**src/rtl/btn_cond.sv**
```systemverilog
// Push-button conditioner: two-flop synchroniser plus an independent
// counter-based debounce FSM per button, producing level, press and release.
module btn_cond #(
    parameter int N_BTN           = 5,
    parameter int DEBOUNCE_CYCLES = 1000000,
    parameter int CNT_W           = 20
) (
    input  logic             clk,
    input  logic             rst,
    input  logic [N_BTN-1:0] btn_raw,
    output logic [N_BTN-1:0] btn_level,
    output logic [N_BTN-1:0] btn_pulse,
    output logic [N_BTN-1:0] btn_release
);

    typedef enum logic [1:0] {
        IDLE         = 2'd0,
        PRESS_WAIT   = 2'd1,
        PRESSED      = 2'd2,
        RELEASE_WAIT = 2'd3
    } state_t;

    localparam logic [CNT_W-1:0] CNT_LAST = CNT_W'(DEBOUNCE_CYCLES - 1);

    logic [N_BTN-1:0] s1_q;
    logic [N_BTN-1:0] s_q;

    always_ff @(posedge clk or posedge rst) begin
        if (rst) begin
            s1_q <= '0;
            s_q  <= '0;
        end else begin
            s1_q <= btn_raw;
            s_q  <= s1_q;
        end
    end

    genvar gi;
    generate
        for (gi = 0; gi < N_BTN; gi++) begin : g_btn
            state_t           state_q, state_d;
            logic [CNT_W-1:0] cnt_q, cnt_d;
            logic             level_q, level_d;
            logic             pulse_q, pulse_d;
            logic             release_q, release_d;

            always_comb begin
                state_d   = state_q;
                cnt_d     = cnt_q;
                level_d   = level_q;
                pulse_d   = 1'b0;
                release_d = 1'b0;
                case (state_q)
                    IDLE: begin
                        if (s_q[gi]) begin
                            state_d = PRESS_WAIT;
                            cnt_d   = '0;
                        end
                    end
                    PRESS_WAIT: begin
                        // Any low sample throws away the partial qualification.
                        if (!s_q[gi]) begin
                            state_d = IDLE;
                        end else if (cnt_q == CNT_LAST) begin
                            state_d = PRESSED;
                            level_d = 1'b1;
                            pulse_d = 1'b1;
                        end else begin
                            cnt_d = cnt_q + 1'b1;
                        end
                    end
                    PRESSED: begin
                        if (!s_q[gi]) begin
                            state_d = RELEASE_WAIT;
                            cnt_d   = '0;
                        end
                    end
                    RELEASE_WAIT: begin
                        if (s_q[gi]) begin
                            state_d = PRESSED;
                        end else if (cnt_q == CNT_LAST) begin
                            state_d   = IDLE;
                            level_d   = 1'b0;
                            release_d = 1'b1;
                        end else begin
                            cnt_d = cnt_q + 1'b1;
                        end
                    end
                    default: begin
                        state_d = IDLE;
                        cnt_d   = '0;
                    end
                endcase
            end

            always_ff @(posedge clk or posedge rst) begin
                if (rst) begin
                    state_q   <= IDLE;
                    cnt_q     <= '0;
                    level_q   <= 1'b0;
                    pulse_q   <= 1'b0;
                    release_q <= 1'b0;
                end else begin
                    state_q   <= state_d;
                    cnt_q     <= cnt_d;
                    level_q   <= level_d;
                    pulse_q   <= pulse_d;
                    release_q <= release_d;
                end
            end

            assign btn_level[gi]   = level_q;
            assign btn_pulse[gi]   = pulse_q;
            assign btn_release[gi] = release_q;
        end
    endgenerate

endmodule

```
**config.mk**
```make
export PLATFORM = asap7
export DESIGN_NAME = btn_cond
export DESIGN_NICKNAME = d
export VERILOG_FILES = /design/src/rtl/btn_cond.sv
export SDC_FILE = /design/constraint.sdc
export NUM_CORES = 1
export LEC_CHECK = 0
export ABC_AREA = 1
export BUFFER_PORTS_ARGS = -buffer_cell BUFx4_ASAP7_75t_R
export CORE_MARGIN = 2.5
export CORE_UTILIZATION = 54
export CORNER = WC
export DETAILED_ROUTE_END_ITERATION = 12
export PLACE_DENSITY_LB_ADDON = 0.05
export SETUP_SLACK_MARGIN = 2.0
export SLEW_MARGIN = 20
export SYNTH_ARGS = -nofsm -noshare
export SYNTH_HDL_FRONTEND = slang
export SYNTH_SLANG_ARGS = --single-unit
```
**constraint.sdc**
```tcl
# times in ps, capacitances in fF
create_clock -name clk -period 1730 [get_ports clk]
set_input_delay 346 -clock clk [delete_from_list [all_inputs] [get_ports clk]]
set_output_delay 346 -clock clk [all_outputs]
set_load 1 [all_outputs]
```
==> metrics.cfg <==
[worst_setup_path]
required_ps=1384
crit_path_start_kind=flop
max_stage_delay_ps=108
crit_chain=INVx1 -> BUFx4
critical-path-slowest-cell=DFFASRHQNx1
critical_path_buf_inv_count=2
worstSetupPathType=flop to output pin
crit_arrival_ps=288
path_delay_family=flip-flops
reg2regPathDepth=7
reg2reg_to=g_btn[1].cnt_q[4]$_DFFE_PP0P_
critPathMaxFanout=2
crit_path_end_kind=output pin
r2r-start=g_btn[1].cnt_q[11]$_DFFE_PP0P_
cp_num_cells=2
rrSetupSlack_ps=1175

[floorplan]
pin_count=22
row_count=60
die_h_um=21.4
die_w_um=21.4
core_area_um2=265
initial_utilization_pct=55.1
die-area_um2=460

[global_route]
grt_pass1_wl_mm=4.07
grt_pass1_vias=8520
grt_usage_pct=6.51
grt_max_degree=69
grt_overflow=0

[layout]
area_growth_pct=8.81
nNetsFinal=1265
drive_gt1_share_pct=14.3
n_fill_cell=1551
antenna_cells=0
register_area_um2=51.2
multi_input_area_um2=83.5

[logic_synthesis]
synthXorXnorAreaFrac_pct=3.62
synthFlopType=DFFASRHQNx1
async_flop_share_pct=100
synth_compound_area_share_pct=18.5
avgSynthCellArea_um2=0.129
syn_area_um2=146
synthCells=1132
yosysTopAreaCellShare_pct=35.0
yosys_warnings=1
yosys.area.top_type=DFFASRHQNx1
synth.most_common_cell=NAND2x1
synth.ff_latch_count=135
synthAdderAreaFrac_pct=0
synth_cell_types=31
synthSimpleGateAreaFrac_pct=35.0
ys_seq_area_share_pct=35.0
synthTopCellsByArea=DFFASRHQNx1, OAI21x1, NAND2x1
synth_commonest_cells=NAND2x1, NOR2x1, OAI21x1
synth_comb_area_leader=simple AND/OR/NAND/NOR gates

[sta]
fmax_ghz=1.58
min_period_ps=634
rsz0062_at_grt=false
report.final.setup_viol=0
hold_viol=0
slew_headroom_pct=24.4
fin_skew_ps=9.25
tightestPinTransition_ps=242
finalCritPeriodShare_pct=36.7
drv_slew=0
setup_tns_ps=0

[placement]
hpwl_mm=1.78
gp_congestion=0.537
io_buffers=21

[clocking]
clockBufferDepth=2
cts_tree=done
ctsHoldBuffers=0
cts_root_buf=BUFx4
worstSkewPairLatency_ps=124
cts_resized=0
cts.clk_slew.worst_paths_ps=22
cts_buffers=17
numClockSinks=135
htreeDepth=4
cts_setup_buffers=0

[power_and_ir_drop]
p_per_area_mw_per_mm2=1010
finalPower_w=0.000160
combPwrFrac_pct=22.4
cellInternalPower_w=0.000100
swShare_pct=36.4
irDropWorstVdd_mv=0.688
p_sw_w=0.0000584
leakage_nw=1650
clkPwrFrac_pct=43.9
power_frac_seq_pct=33.8

[min_path]
min_to=s_q[3]$_DFF_PP0_
worstHoldPathType=flop to flop
min_from=s1_q[3]$_DFF_PP0_
min_path_cells=1

[detailed_routing]
drt-total-wl_mm=2.38
post_drt_wl_per_cell_um=1.72
firstDrtPassIters=3
dr_total_vias=9245
drt_iter0_drc=217
viasPerCell=6.66
postRouteAntennaNets=0
drcViolationCount=0

[outcome]
status=finished clean

[job]
max_cap_viol_count=0

[registers in the layout (all words and copies together) (netlist names)]
signal           count
g_btn.release_q      5
g_btn.cnt_q        100
g_btn.level_q        5
g_btn.pulse_q        5
s1_q                 5
g_btn.state_q       10
s_q                  5
[metal layers]
layer / GRT usage (%) / routed length [um]
M7: 0 / 0
M6: 0 / 0
M5: 0.975 / 26
M4: 1.57 / 150
M3: 12.7 / 1190
M2: 16.4 / 1020
[how the worst max path moves through the flow]
stage / startpoint / endpoint / slack [ps]
floorplan: rst / g_btn[0].cnt_q[0]$_DFFE_PP0P_ / 741
global placement: rst / g_btn[3].cnt_q[12]$_DFFE_PP0P_ / 1097
finish: g_btn[2].level_q$_DFFE_PP0P_ / btn_level[2] / 1096
detailed placement: rst / g_btn[3].cnt_q[7]$_DFFE_PP0P_ / 1092
CTS: g_btn[2].level_q$_DFFE_PP0P_ / btn_level[2] / 1093
global route: g_btn[2].level_q$_DFFE_PP0P_ / btn_level[2] / 1082
[layout make-up]
| type | instances | share of cell area (%) |
|---|---|---|
| Multi-Input combinational cell | 788 | 52.5 |
| Sequential cell | 135 | 32.2 |
| Inverter | 154 | 4.36 |
| Tie cell | 135 | 3.71 |
| Clock buffer | 24 | 2.78 |
| Tap cell | 120 | 2.20 |
| Timing Repair Buffer | 27 | 1.96 |
| Clock inverter | 6 | 0.312 |
[per-stage QoR]
step,setup slack [ps],hold slack [ps],cells,cell area (um^2),util [%]
finish,1096,63.2,1389,159,60.0
global route,1082,69.7,1389,159,60.0
CTS,1093,64.0,1387,158,59.7
detailed placement,1092,68.1,1357,153,57.9
global placement,1097,67.6,1357,153,57.9
floorplan,741,67.2,1266,152,-
[cell families after synthesis]
| kind of cell | after synthesis |
|---|---|
| and+or+nand+nor | 517 |
| AOI/OAI and AO/OA | 238 |
| buffers and inverters | 208 |
| DFF | 135 |
| xor gates and xnor gates | 33 |
| other | 1 |
[power groups by stage]
| stage | Clock [W] | Combinational [W] | Sequential [W] |
|---|---|---|---|
| 2_1_floorplan | 0 | 0.0000340 | 0.0000540 |
| 3_3_place_gp | 0 | 0.0000353 | 0.0000551 |
| 3_5_place_dp | 0 | 0.0000356 | 0.0000551 |
| 4_1_cts | 0.0000715 | 0.0000357 | 0.0000541 |
| 5_1_grt | 0.0000742 | 0.0000381 | 0.0000544 |
| 6_report | 0.0000703 | 0.0000358 | 0.0000541 |
[worst register-to-register path: stages, from the launching register on]
cell and delay (ps):
DFFASRHQNx1 130, NAND2x1 53, NOR2x1 30, NAND3x1 41, NOR2x1 25, AOI21x1 115
INVx2 87, OAI21x1 35
[cells in the final DEF (no fill, tap or decap), types with 5 or more instances in the layout]
| cell type | n |
|---|---|
| AND2x2 | 51 |
| AND3x1 | 25 |
| AND4x1 | 7 |
| AO21x1 | 25 |
| AOI21x1 | 38 |
| BUFx10 | 17 |
| BUFx2 | 5 |
| BUFx4 | 22 |
| DFFASRHQNx1 | 135 |
| INVx1 | 145 |
| INVx2 | 6 |
| INVx3 | 5 |
| NAND2x1 | 192 |
| NAND3x1 | 39 |
| NOR2x1 | 159 |
| NOR2x2 | 6 |
| NOR3x1 | 21 |
| OA21x2 | 13 |
| OAI21x1 | 157 |
| OAI22x1 | 5 |
| TIEHIx1 | 135 |
| XNOR2x2 | 9 |
| XOR2x2 | 24 |
Note: power is estimated with default switching activity, not from simulation.
